**src/rtl/uart_pkg.sv**
```systemverilog
// -----------------------------------------------------------------------------
// uart_pkg
// Shared UART definitions, used by both the transmit and receive sides.
//   BIT_SAMPLING     : tick count of the last tick in a bit period (16x oversampling)
//   HALFBIT_SAMPLING : tick count at the middle of the start bit
//   rx_state_t       : receiver FSM states
// -----------------------------------------------------------------------------
package uart_pkg;

    localparam logic [3:0] BIT_SAMPLING     = 4'd15;
    localparam logic [3:0] HALFBIT_SAMPLING = 4'd7;

    typedef enum logic [2:0] {
        IDLE  = 3'd0,
        START = 3'd1,
        DATA  = 3'd2,
        STOP  = 3'd3,
        BREAK = 3'd4
    } rx_state_t;

endpackage : uart_pkg

```
**src/rtl/sync_2ff.sv**
```systemverilog
// -----------------------------------------------------------------------------
// sync_2ff
// Generic two-flop synchronizer for a single asynchronous input.
//   clk     : destination clock
//   arst_n  : asynchronous active-low reset; both flops load RST_VAL
//   d_i     : asynchronous input
//   q_o     : synchronized output, two clk cycles behind d_i
// -----------------------------------------------------------------------------
module sync_2ff #(
    parameter logic RST_VAL = 1'b1
) (
    input  logic clk,
    input  logic arst_n,
    input  logic d_i,
    output logic q_o
);

    logic meta_q;
    logic sync_q;

    // NOTE: sequential state uses non-blocking assignments so every flop
    // samples the pre-edge value; blocking here would collapse the two stages.
    always_ff @(posedge clk or negedge arst_n) begin
        if (!arst_n) begin
            meta_q <= RST_VAL;
            sync_q <= RST_VAL;
        end else begin
            meta_q <= d_i;
            sync_q <= meta_q;
        end
    end

    assign q_o = sync_q;

endmodule : sync_2ff

```
**src/rtl/uart_rx.sv**
```systemverilog
// -----------------------------------------------------------------------------
// uart_rx
// 8N1 (LSB-first, idle-high) UART receiver on a 16x oversampling tick.
// Validates the start bit at mid-bit, samples each data bit at mid-bit,
// checks the stop bit and hands bytes downstream over valid/ready.
//   clk        : system clock
//   arst_n     : asynchronous active-low reset
//   rx         : serial line, asynchronous to clk
//   tick       : 1-cycle strobe, 16 per bit period
//   rx_data    : received byte, stable while rx_valid is high
//   rx_valid   : holding register full
//   rx_ready   : consumer accepts on rx_valid && rx_ready
//   frame_err  : 1-cycle pulse, stop bit sampled low
//   overrun    : 1-cycle pulse, good byte dropped because holding register full
// -----------------------------------------------------------------------------
module uart_rx
    import uart_pkg::*;
#(
    parameter int BYTE_WIDTH = 8
) (
    input  logic                  clk,
    input  logic                  arst_n,
    input  logic                  rx,
    input  logic                  tick,
    output logic [BYTE_WIDTH-1:0] rx_data,
    output logic                  rx_valid,
    input  logic                  rx_ready,
    output logic                  frame_err,
    output logic                  overrun
);

    localparam int NB_W = (BYTE_WIDTH > 1) ? $clog2(BYTE_WIDTH) : 1;
    localparam logic [NB_W-1:0] LAST_BIT = NB_W'(BYTE_WIDTH - 1);

    logic rx_s;

    rx_state_t             state_q,     state_d;
    logic [3:0]            cnt_q,       cnt_d;
    logic [NB_W-1:0]       nbits_q,     nbits_d;
    logic [BYTE_WIDTH-1:0] shreg_q,     shreg_d;
    logic [BYTE_WIDTH-1:0] rx_data_q,   rx_data_d;
    logic                  rx_valid_q,  rx_valid_d;
    logic                  frame_err_q, frame_err_d;
    logic                  overrun_q,   overrun_d;

    sync_2ff #(
        .RST_VAL (1'b1)
    ) u_sync_rx (
        .clk    (clk),
        .arst_n (arst_n),
        .d_i    (rx),
        .q_o    (rx_s)
    );

    always_ff @(posedge clk or negedge arst_n) begin
        if (!arst_n) begin
            state_q     <= IDLE;
            cnt_q       <= '0;
            nbits_q     <= '0;
            shreg_q     <= '0;
            rx_data_q   <= '0;
            rx_valid_q  <= 1'b0;
            frame_err_q <= 1'b0;
            overrun_q   <= 1'b0;
        end else begin
            state_q     <= state_d;
            cnt_q       <= cnt_d;
            nbits_q     <= nbits_d;
            shreg_q     <= shreg_d;
            rx_data_q   <= rx_data_d;
            rx_valid_q  <= rx_valid_d;
            frame_err_q <= frame_err_d;
            overrun_q   <= overrun_d;
        end
    end

    always_comb begin
        // NOTE: every signal gets a default before the case so that no path
        // leaves it unassigned, which would otherwise infer a latch.
        state_d     = state_q;
        cnt_d       = cnt_q;
        nbits_d     = nbits_q;
        shreg_d     = shreg_q;
        rx_data_d   = rx_data_q;
        rx_valid_d  = rx_valid_q;
        frame_err_d = 1'b0;
        overrun_d   = 1'b0;

        // Consumption; a good frame finishing in the same cycle overrides it below.
        if (rx_valid_q && rx_ready) begin
            rx_valid_d = 1'b0;
        end

        unique case (state_q)
            IDLE: begin
                cnt_d   = '0;
                nbits_d = '0;
                // Falling edge is taken immediately; mid-bit validation
                // happens in START.
                if (!rx_s) begin
                    state_d = START;
                end
            end

            START: begin
                if (tick) begin
                    if (cnt_q == HALFBIT_SAMPLING) begin
                        cnt_d   = '0;
                        state_d = rx_s ? IDLE : DATA;
                    end else begin
                        cnt_d = cnt_q + 4'd1;
                    end
                end
            end

            DATA: begin
                if (tick) begin
                    if (cnt_q == BIT_SAMPLING) begin
                        shreg_d = {rx_s, shreg_q[BYTE_WIDTH-1:1]};
                        cnt_d   = '0;
                        if (nbits_q == LAST_BIT) begin
                            nbits_d = '0;
                            state_d = STOP;
                        end else begin
                            nbits_d = nbits_q + 1'b1;
                        end
                    end else begin
                        cnt_d = cnt_q + 4'd1;
                    end
                end
            end

            STOP: begin
                if (tick) begin
                    if (cnt_q == BIT_SAMPLING) begin
                        cnt_d = '0;
                        if (rx_s) begin
                            // Straight to IDLE so a start bit right after
                            // this stop bit is not missed.
                            state_d = IDLE;
                            if (!rx_valid_q || rx_ready) begin
                                rx_data_d  = shreg_q;
                                rx_valid_d = 1'b1;
                            end else begin
                                overrun_d = 1'b1;
                            end
                        end else begin
                            frame_err_d = 1'b1;
                            shreg_d     = '0;
                            state_d     = BREAK;
                        end
                    end else begin
                        cnt_d = cnt_q + 4'd1;
                    end
                end
            end

            BREAK: begin
                // Wait out a held-low line instead of decoding it as 0x00 frames.
                if (rx_s) begin
                    state_d = IDLE;
                end
            end

            default: begin
                state_d = IDLE;
            end
        endcase
    end

    assign rx_data   = rx_data_q;
    assign rx_valid  = rx_valid_q;
    assign frame_err = frame_err_q;
    assign overrun   = overrun_q;

endmodule : uart_rx

```
**config.mk**
```make
export PLATFORM = ihp-sg13g2
export DESIGN_NAME = uart_rx
export DESIGN_NICKNAME = d
export VERILOG_FILES = /design/src/rtl/uart_pkg.sv /design/src/rtl/sync_2ff.sv /design/src/rtl/uart_rx.sv
export SDC_FILE = /design/constraint.sdc
export NUM_CORES = 1
export LEC_CHECK = 0
export BUFFER_PORTS_ARGS = -buffer_cell sg13g2_buf_2
export CAP_MARGIN = 20
export CORE_MARGIN = 24
export CORE_UTILIZATION = 57
export DETAILED_ROUTE_END_ITERATION = 16
export GPL_ROUTABILITY_DRIVEN = 0
export PLACE_DENSITY_LB_ADDON = 0.25
export SETUP_SLACK_MARGIN = 0.3
export SYNTH_ARGS = -nofsm -noshare
export SYNTH_HDL_FRONTEND = slang
export SYNTH_HIERARCHICAL = 1
export SYNTH_SLANG_ARGS = --single-unit
```
**constraint.sdc**
```tcl
create_clock -name clk -period 1.42 [get_ports clk]
set_input_delay 0 -clock clk [delete_from_list [all_inputs] [get_ports clk]]
set_output_delay 0 -clock clk [all_outputs]
set_load 0.01 [all_outputs]
```
==> results of run 1 <==
power by group through the flow:
| stage | clock, µW | sequential, µW | combinational, µW |
|---|---|---|---|
| floorplan | 0 | 1400 | 241 |
| global placement | 0 | 1420 | 288 |
| detailed placement | 0 | 1420 | 296 |
| CTS | 393 | 1400 | 309 |
| global route | 432 | 1420 | 385 |
| finish | 384 | 1410 | 344 |
flip-flops by register name, indices dropped and copies added (netlist names):
name / count
frame_err: 1
u_sync_rx/q_o: 1
overrun: 1
cnt_q: 4
shreg_q: 8
rx_data: 8
rx_valid: 1
nbits_q: 3
u_sync_rx/meta_q: 1
state_q: 3
stage by stage:
step | setup slack, ns | utilization, % | instance area, µm²
2_1_floorplan | 0.250 | - | 2570
3_3_place_gp | 0.243 | 63.9 | 2740
3_5_place_dp | 0.196 | 63.9 | 2740
4_1_cts | 0.301 | 69.0 | 2960
5_1_grt | 0.222 | 70.3 | 3020
6_report | 0.305 | 70.3 | 3020
worst paths after layout:
check / startpoint / depth (start not counted) / endpoint
max: cnt_q[2] / 6 / rx_data[2]
min: tick / 4 / cnt_q[0]
max reg2reg: cnt_q[2] / 6 / rx_data[2]
min reg2reg: u_sync_rx/meta_q / 0 / u_sync_rx/q_o
max in group asynchronous: arst_n / 3 / rx_data[0]
min in group asynchronous: arst_n / 2 / rx_data[5]
layout make-up:
class,count,share of cell area [%]
clock buffers,15,4.15
repair buffers,37,11.6
flip-flops and latches,31,50.6
clock inverters,1,0.181
inverters,7,1.44
multi-input cells,88,32.0
cell usage in the layout, fill, tap and decap left out, types with 2 or more instances in the layout:
master	netlist	layout
dfrbpq_1	31	27
buf_2	0	26
buf_1	5	21
nor2_1	10	10
o21ai_1	10	10
mux2_1	10	10
a21o_1	10	10
and2_1	8	8
nand2_1	6	6
a21oi_1	6	6
inv_1	5	5
nand4_1	5	5
nor3_1	5	5
nor2b_1	4	4
dfrbpq_2	0	4
inv_2	2	3
nand3_1	3	3
dlygate4sd3_1	0	3
nand2b_1	3	2
nor4_2	2	2
timing repair:
action                                 CTS  global route
cloned                                   0             0
setup endpoints to repair               16            16
hold buffers                             3             0
setup buffers                            3             5
gates resized for setup                  1             8
pin swaps                                2             4
endpoints found under the hold margin    6             0
logic make-up after synthesis:
group / share of synthesized area (%)
AND/OR/NAND/NOR: 18.1
flip-flops: 59.1
AO/OA/AOI/OAI: 11.6
buffers and inverters: 3.60
multiplexers: 7.06
XOR/XNOR: 0.565
routing by layer:
layer   vias up  part of all wire [%]
Metal1      571                     -
Metal2      499                    51
Metal3       34                    45
Metal4        0                   4.2
Metal5        -                     0
worst min-delay path, delay by kind of cell:
family / cells / cell delay, ns
buffers and inverters: 1 / 0.09
and+or+nand+nor: 1 / 0.05
AOI/OAI and AO/OA: 2 / 0.12
Yosys cell counts, drive strengths merged:
cell and count:
dfrbpq 31, a21o 10, mux2 10, nor2 10, o21ai 10, and2 8
inv 7, a21oi 6, buf 6, nand2 6, nand4 5, nor3 5
nor2b 4, nand2b 3, nand3 3, and4 2, nor4 2, a221oi 1
a22oi 1, or3 1, xor2 1
==> results.toml, run 1 <==
[run_status]
outcome = "completed"

[routing]
drt_first_pass_iters = 4
wl_metal3_mm = 1.91
drtAntennaViolNets = 0
drc = 0
wl_metal4_um = 182
wl_per_cell_um = 24.0
vias_per_cell = 6.17
routed_wl_mm = 4.29
dr.first_iter.drc_count = 107
vias = 1104
drt-metal2-wl_mm = 2.19

[global_routing]
grt.busiest_layer = "Metal2"
grtUsagemetal3_pct = 7.77
grt_pass1_vias = 1087
grt_util_metal2_pct = 12.0
antenna_found_initial = 0
use_metal4_pct = 0.148
grt_pass1_wl_mm = 6.65
gr-total-overflow = 0
grt.total_usage_pct = 4.85
grt_max_degree = 9

[floorplanning]
start_util_pct = 59.9
die-area_um2 = 13300
fp.coreArea_um2 = 4290
tap_cells = 0
die_y_um = 115
die_width_um = 115
io_pins = 16
num_rows = 17

[cts]
cts_tree = "done"
cts_root_buffer = "buf_2"
cts.sinks = 31
cts.clk_slew.worst_paths_ns = 0.05
cts_made_buffers = 9
htreeDepth = 3
clk_path_buf_depth = 2
worstSkewPairLatency_ns = 0.24

[final_layout]
final-instance-count-excl-fill = 179
multiInputGateArea_um2 = 965
ff_latch_area_um2 = 1530
antenna-diode-count = 0
drive_gt1_share_pct = 21.8
syn2layout_area_growth_pct = 17.4
fin_nets = 179
nFillCells = 206

[setup_path]
endpoint_kind = "flop"
cp_num_buf_inv = 2
critical_path_class = "flop to flop"
crit_required_ns = 1.53
arrival_ns = 1.23
worst_setup_path_start_kind = "flop"
crit_fanout = 8
path_delay_family = "simple AND/OR/NAND/NOR gates"
path_cells = "nand4_1 > buf_1 > nor4_2 > nand3_1 > buf_4 > mux2_1"
max_stage_delay_ns = 0.22
slowest_stage = "dfrbpq_2"
r2r_slack_ns = 0.30

[synthesis]
ys_seq_elements = 31
synth_top_area_cell = "dfrbpq_1"
synth_area_leaders = "dfrbpq_1, mux2_1, a21o_1, o21ai_1, and2_1"
syn_inst = 132
synth_cell_types = 23
synth_fp_nets = 137
synth-seq-area-share_pct = 59.1
ys_warn_count = 4
synth_top_area_share_pct = 59.1
postSynthAreaPerCell_um2 = 19.5
synthesis.area_um2 = 2570

[sta]
drv_slew = 0
drv_fanout = 0
slew_headroom_pct = 90.8
worst_slew_pin_slew_ns = 0.232
setup_viol_count_final = 0
final.setup.tns_ns = 0
rsz0062_at_grt = "true"
fmax_mhz = 897
whs_ns = 0.0790
timing.final.crit_share_pct = 78.5
hold_viol = 0
final.min_clock_period_ns = 1.12
skew_ns = 0.0157

[power_and_ir_drop]
p_int_uw = 1660
combPwrFrac_pct = 16.1
peakVddDrop_uv = 7130
cellLeakagePower_uw = 0.0960
p_seq_share_pct = 66.0
power.total_uw = 2140
p_sw_uw = 481
switching_share_pct = 22.5
power.density_nw_per_um2 = 709
pwr-share-clk_pct = 18.0

[placed_design]
dp.cells = 152
port_buffers = 15
hpwl_mm = 2.92

[min_path]
worst_hold_path_type = "input pin to flop"

[flow_run]
maxCapViolations = 0
(Power assumes the default switching activity.)
==> run 2: changes to the inputs <==
--- a/config.mk
+++ b/config.mk
@@ -5,6 +5,7 @@
 export SDC_FILE = /design/constraint.sdc
 export NUM_CORES = 1
 export LEC_CHECK = 0
+export ABC_AREA = 1
 export BUFFER_PORTS_ARGS = -buffer_cell sg13g2_buf_2
 export CAP_MARGIN = 20
 export CORE_MARGIN = 24
==> constraint.sdc (replaced) <==
create_clock -name clk -period 1.15 [get_ports clk]
set_input_delay 0 -clock clk [delete_from_list [all_inputs] [get_ports clk]]
set_output_delay 0 -clock clk [all_outputs]
set_load 0.01 [all_outputs]
==> run 2 against run 1 <==
Effect of this change:
- cell area up 5.0%
- maximum frequency increased by 16%
- sequential cell count unchanged
- first-iteration DRC count down 17%
- via count is 7.2% higher
==> results.toml, run 2 <==
[power_and_ir_drop]
peakVddDrop_uv = 8830
power.density_nw_per_um2 = 842
power.total_uw = 2670
cellLeakagePower_uw = 0.0908

[final_layout]
antenna-diode-count = 0
final_cell_mix = "nand2_1, buf_2, dfrbpq_1"
final-instance-count-excl-fill = 219
drive_gt1_share_pct = 29.2
fin_nets = 220
final_common_cell = "nand2_1"
fin_util_pct = 73.3
syn2layout_area_growth_pct = 22.0

[global_routing]
grt_pass1_wl_mm = 6.78
grt.total_usage_pct = 4.53
antenna_found_initial = 0
grt_max_degree = 9
gr-total-overflow = 0
grt_pass1_vias = 1161

[cts]
cts_tree = "done"
cts_root_buffer = "buf_2"
cts_made_buffers = 9
cts.sinks = 31
htreeDepth = 3
worstSkewPairLatency_ns = 0.24
cts.clk_slew.worst_paths_ns = 0.05
clk_path_buf_depth = 2

[run_status]
outcome = "completed"

[synthesis]
synthTopCellsByCount = "nand2_1, dfrbpq_1, inv_1, o21ai_1, nor2_1"
synth-seq-area-share_pct = 58.5
synth_cell_types = 18
synth_top_area_share_pct = 58.5
synth_top_area_cell = "dfrbpq_1"
ys.flop_type = "dfrbpq_1"
ys_warn_count = 4
syn_inst = 166
postSynthAreaPerCell_um2 = 15.6
synth_area_leaders = "dfrbpq_1, nand2_1, o21ai_1, nor2_1, inv_1"
yosysMostFrequentCell = "nand2_1"
ys_seq_elements = 31
synthesis.area_um2 = 2590
synth_fp_nets = 171

[floorplanning]
fp.coreArea_um2 = 4320
tap_cells = 0
io_pins = 16
die-area_um2 = 13300
die_y_um = 115
num_rows = 17
start_util_pct = 60.1
die_width_um = 115

[placed_design]
port_buffers = 15
dp.cells = 191
hpwl_mm = 2.92

[sta]
skew_ns = 0.00885
drv_fanout = 0
worst_slew_pin_slew_ns = 0.191
timing.final.crit_share_pct = 83.8
whs_ns = 0.109
final.min_clock_period_ns = 0.964
fmax_mhz = 1040
slew_headroom_pct = 92.4
setup_viol_count_final = 0
hold_viol = 0
drv_slew = 0
final.setup.tns_ns = 0
rsz0062_at_grt = "true"

[routing]
drc = 0
vias = 1183
wl_per_cell_um = 19.2
routed_wl_mm = 4.21
vias_per_cell = 5.40
drtAntennaViolNets = 0
dr.first_iter.drc_count = 89
drt_first_pass_iters = 4

[setup_path]
arrival_ns = 1.06
crit_fanout = 7
worst_setup_path_start_kind = "flop"
crit_required_ns = 1.24
endpoint_kind = "flop"
critical_path_class = "flop to flop"

[min_path]
worst_hold_path_type = "input pin to flop"

[flow_run]
maxCapViolations = 0
run 2: power by group:
part / switching (µW) / internal (µW) / total, µW
sequential: 47.4 / 1590 / 1640
combinational: 365 / 214 / 579
clock: 246 / 204 / 450
run 2: metal layers:
layer | vias to the layer above | routed length, µm | global-route usage [%]
Metal5 | - | 0 | 0
Metal3 | 27 | 1820 | 6.92
Metal2 | 508 | 2270 | 11.7
Metal1 | 648 | - | -
Metal4 | 0 | 120 | 0
run 2: kinds of logic after synthesis:
kind of cell / share of synthesized area (%)
XOR/XNOR: 1.12
flip-flops: 58.5
AND/OR/NAND/NOR: 24.1
buffers and inverters: 6.78
AO/OA/AOI/OAI: 9.51
run 2: cell type report:
type / count / area, µm²
Sequential cell: 31 / 1530
Clock buffer: 14 / 118
Inverter: 22 / 131
Fill cell: 189 / 1150
Clock inverter: 1 / 5.44
Multi-Input combinational cell: 109 / 982
Timing Repair Buffer: 42 / 403
run 2: critical path, stage by stage (launching register included):
cell	delay, ns
dfrbpq_2	0.23
nand3_1	0.16
nor2_2	0.09
o21ai_1	0.10
buf_2	0.13
o21ai_1	0.11
run 2: stage by stage:
stage | instance area (µm²) | setup slack, ns
3_3_place_gp | 2790 | 0.158
4_1_cts | 3090 | 0.169
3_5_place_dp | 2790 | 0.108
5_1_grt | 3170 | 0.114
2_1_floorplan | 2610 | 0.129
6_report | 3170 | 0.186
run 2: timing repair:
item,4_1_cts,5_1_grt
endpoints found under the hold margin,6,0
setup buffers,7,3
hold buffers,3,0
pin swaps,13,9
gates resized for setup,24,11
setup endpoints to repair,27,29
run 2: path summary, 6_finish.rpt:
kind | cells past startpoint | start | end | slack [ns]
min in group asynchronous | 2 | arst_n | shreg_q[6] | 0.34
worst min register to register | 0 | u_sync_rx/meta_q | u_sync_rx/q_o | 0.21
worst max register to register | 5 | state_q[1] | shreg_q[0] | 0.19
max in group asynchronous | 4 | arst_n | cnt_q[2] | 0.44
worst min-delay path | 6 | tick | frame_err | 0.11
worst max-delay path | 5 | state_q[1] | shreg_q[0] | 0.19
==> run 3: changes to the inputs <==
==> constraint.sdc (replaced) <==
create_clock -name clk -period 1 [get_ports clk]
set_input_delay 0 -clock clk [delete_from_list [all_inputs] [get_ports clk]]
set_output_delay 0 -clock clk [all_outputs]
set_load 0.01 [all_outputs]
==> run 3 against run 2 <==
Effect of this change:
- the run now ends with hold timing, setup timing unresolved
- sequential power is 15% higher
- cell area rose by 5.4%
- core utilization rose by 4.0 points
- combinational power increased by 56%
- total power is 24% higher
- sequential share of layout area decreased by 2.5 points
- cell count rose by 7.3%
- non-clock buffer count rose by 16
- critical path depth unchanged
- sequential cell count is the same
- critical endpoint is now rx_data[3]
==> results.toml, run 3 (synthesis gave the netlist of run 2 again) <==
[power_and_ir_drop]
peakVddDrop_uv = 12600
cellLeakagePower_uw = 0.0828
switching_share_pct = 26.9
p_seq_share_pct = 56.9
p_sw_uw = 890
power.total_uw = 3310
p_int_uw = 2420
power.density_nw_per_um2 = 990
pwr-share-clk_pct = 15.7
combPwrFrac_pct = 27.3

[sta]
worst_slew_pin_slew_ns = 0.227
final.setup.tns_ns = -0.519
fin_ws_ns = -0.0504
skew_ns = 0.0108
hold_viol = 2
drv_slew = 0
fmax_mhz = 952
final.min_clock_period_ns = 1.05
timing.final.crit_share_pct = 105
drv_fanout = 0
setup_viol_count_final = 17
whs_ns = -0.0266
rsz0062_at_grt = "true"
slew_headroom_pct = 90.9

[placed_design]
port_buffers = 15
hpwl_mm = 3.24
dpl-instance-area_um2 = 2830
dp.cells = 196

[floorplanning]
tap_cells = 0
start_util_pct = 60.1
die_width_um = 115
io_pins = 16
fp.coreArea_um2 = 4320
num_rows = 17
die_y_um = 115
die-area_um2 = 13300

[run_status]
violations = "hold timing, setup timing"
outcome = "complete, but fails checks"

[routing]
drt_first_pass_iters = 4
routed_wl_mm = 5.09
vias = 1351
vias_per_cell = 5.75
wl_per_cell_um = 21.7
drc = 0
drtAntennaViolNets = 0
dr.first_iter.drc_count = 107

[final_layout]
nFillCells = 181
fin_nets = 236
final_cell_mix = "buf_2, buf_1, nand2_1"
syn2layout_area_growth_pct = 28.7
antenna-diode-count = 0
final-instance-count-excl-fill = 235
final_common_cell = "buf_2"
drive_gt1_share_pct = 34.9
final_area_um2 = 3340

[cts]
cts-hold-fix-buffers = 2
cts.sinks = 31
cts_made_buffers = 9
cts_root_buffer = "buf_2"
htreeDepth = 3
cts_tree = "done"
cts.clk_slew.worst_paths_ns = 0.05
clk_path_buf_depth = 2
worstSkewPairLatency_ns = 0.24

[setup_path]
cpMostUsedCell = "nand3_1"
max_stage_delay_ns = 0.19
crit_required_ns = 1.11
critical_path_class = "flop to flop"
arrival_ns = 1.16
crit_fanout = 8
worst_setup_path_start_kind = "flop"
path_cells = "nand3_1 > nor3_2 > nand3_1 > buf_4 > o21ai_1"
slowest_stage = "dfrbpq_2"
endpoint_kind = "flop"

[global_routing]
grt_pass1_wl_mm = 7.68
antenna_found_initial = 0
gr-total-overflow = 0
grt_util_metal2_pct = 12.9
use_metal4_pct = 0.683
grt_max_degree = 9
grt.busiest_layer = "Metal2"
grt.total_usage_pct = 5.13
grtUsagemetal3_pct = 7.65
grt_pass1_vias = 1253

[min_path]
worst_hold_path_type = "input pin to flop"

[flow_run]
maxCapViolations = 0
run 3: cell types whose count changed in the layout (fill, tap and decap cells not counted), moves of 3 or more:
| cell | delta |
|---|---|
| nand2_1 | -6 |
| nand2_2 | +6 |
| buf_4 | -3 |
| a21oi_2 | +3 |
| buf_1 | +13 |
| a21oi_1 | -3 |
| buf_2 | +6 |
run 3: timing repair:
action | in CTS | in global routing
setup buffers | 11 | 11
setup endpoints to repair | 29 | 30
pin swaps | 15 | 10
endpoints found under the hold margin | 6 | 2
gates resized for setup | 25 | 27
run 3: power groups by stage:
stage	Clock (µW)	Combinational [µW]	Sequential, µW
floorplan	0	348	1900
global placement	0	510	1890
detailed placement	0	530	1900
CTS	529	666	1880
global route	588	978	1880
finish	520	904	1880
run 3: metal layers:
metal   routed length [µm]  part of all wire (%)
Metal5                   2                 0.039
Metal2                2640                    52
Metal4                 410                   8.1
Metal3                2040                    40
run 3: through the flow:
stage,setup WS (ns),util [%]
6_report,-0.0504,77.3
5_1_grt,-0.170,77.3
4_1_cts,0.0249,72.9
3_5_place_dp,-0.0702,65.6
3_3_place_gp,-0.00105,65.6
2_1_floorplan,-0.0207,-
run 3: path summary, 6_finish.rpt:
check | start | endpoint | slack [ns] | cells past startpoint
setup / recovery | cnt_q[1] | rx_data[3] | -0.05 | 5
setup reg to reg | cnt_q[1] | rx_data[3] | -0.05 | 5
max in group asynchronous | arst_n | state_q[1] | 0.34 | 3
hold reg to reg | u_sync_rx/meta_q | u_sync_rx/q_o | 0.20 | 0
hold / removal | rx_ready | overrun | -0.03 | 3
min in group asynchronous | arst_n | shreg_q[6] | 0.36 | 2
run 3: final cells by class:
cell class              count  area (µm²)  share of cell area, %
flip-flops and latches     31        1530                   45.8
multi-input cells         109        1040                   31.1
repair buffers             58         515                   15.4
inverters                  22         134                   4.02
clock buffers              14         118                   3.53
clock inverters             1        5.44                  0.163
run 3: critical path, delay by kind of cell (launching register included):
family	cells	cell delay, ns
simple gates	3	0.50
flops	1	0.19
buf+inv	1	0.13
compound gates	1	0.10
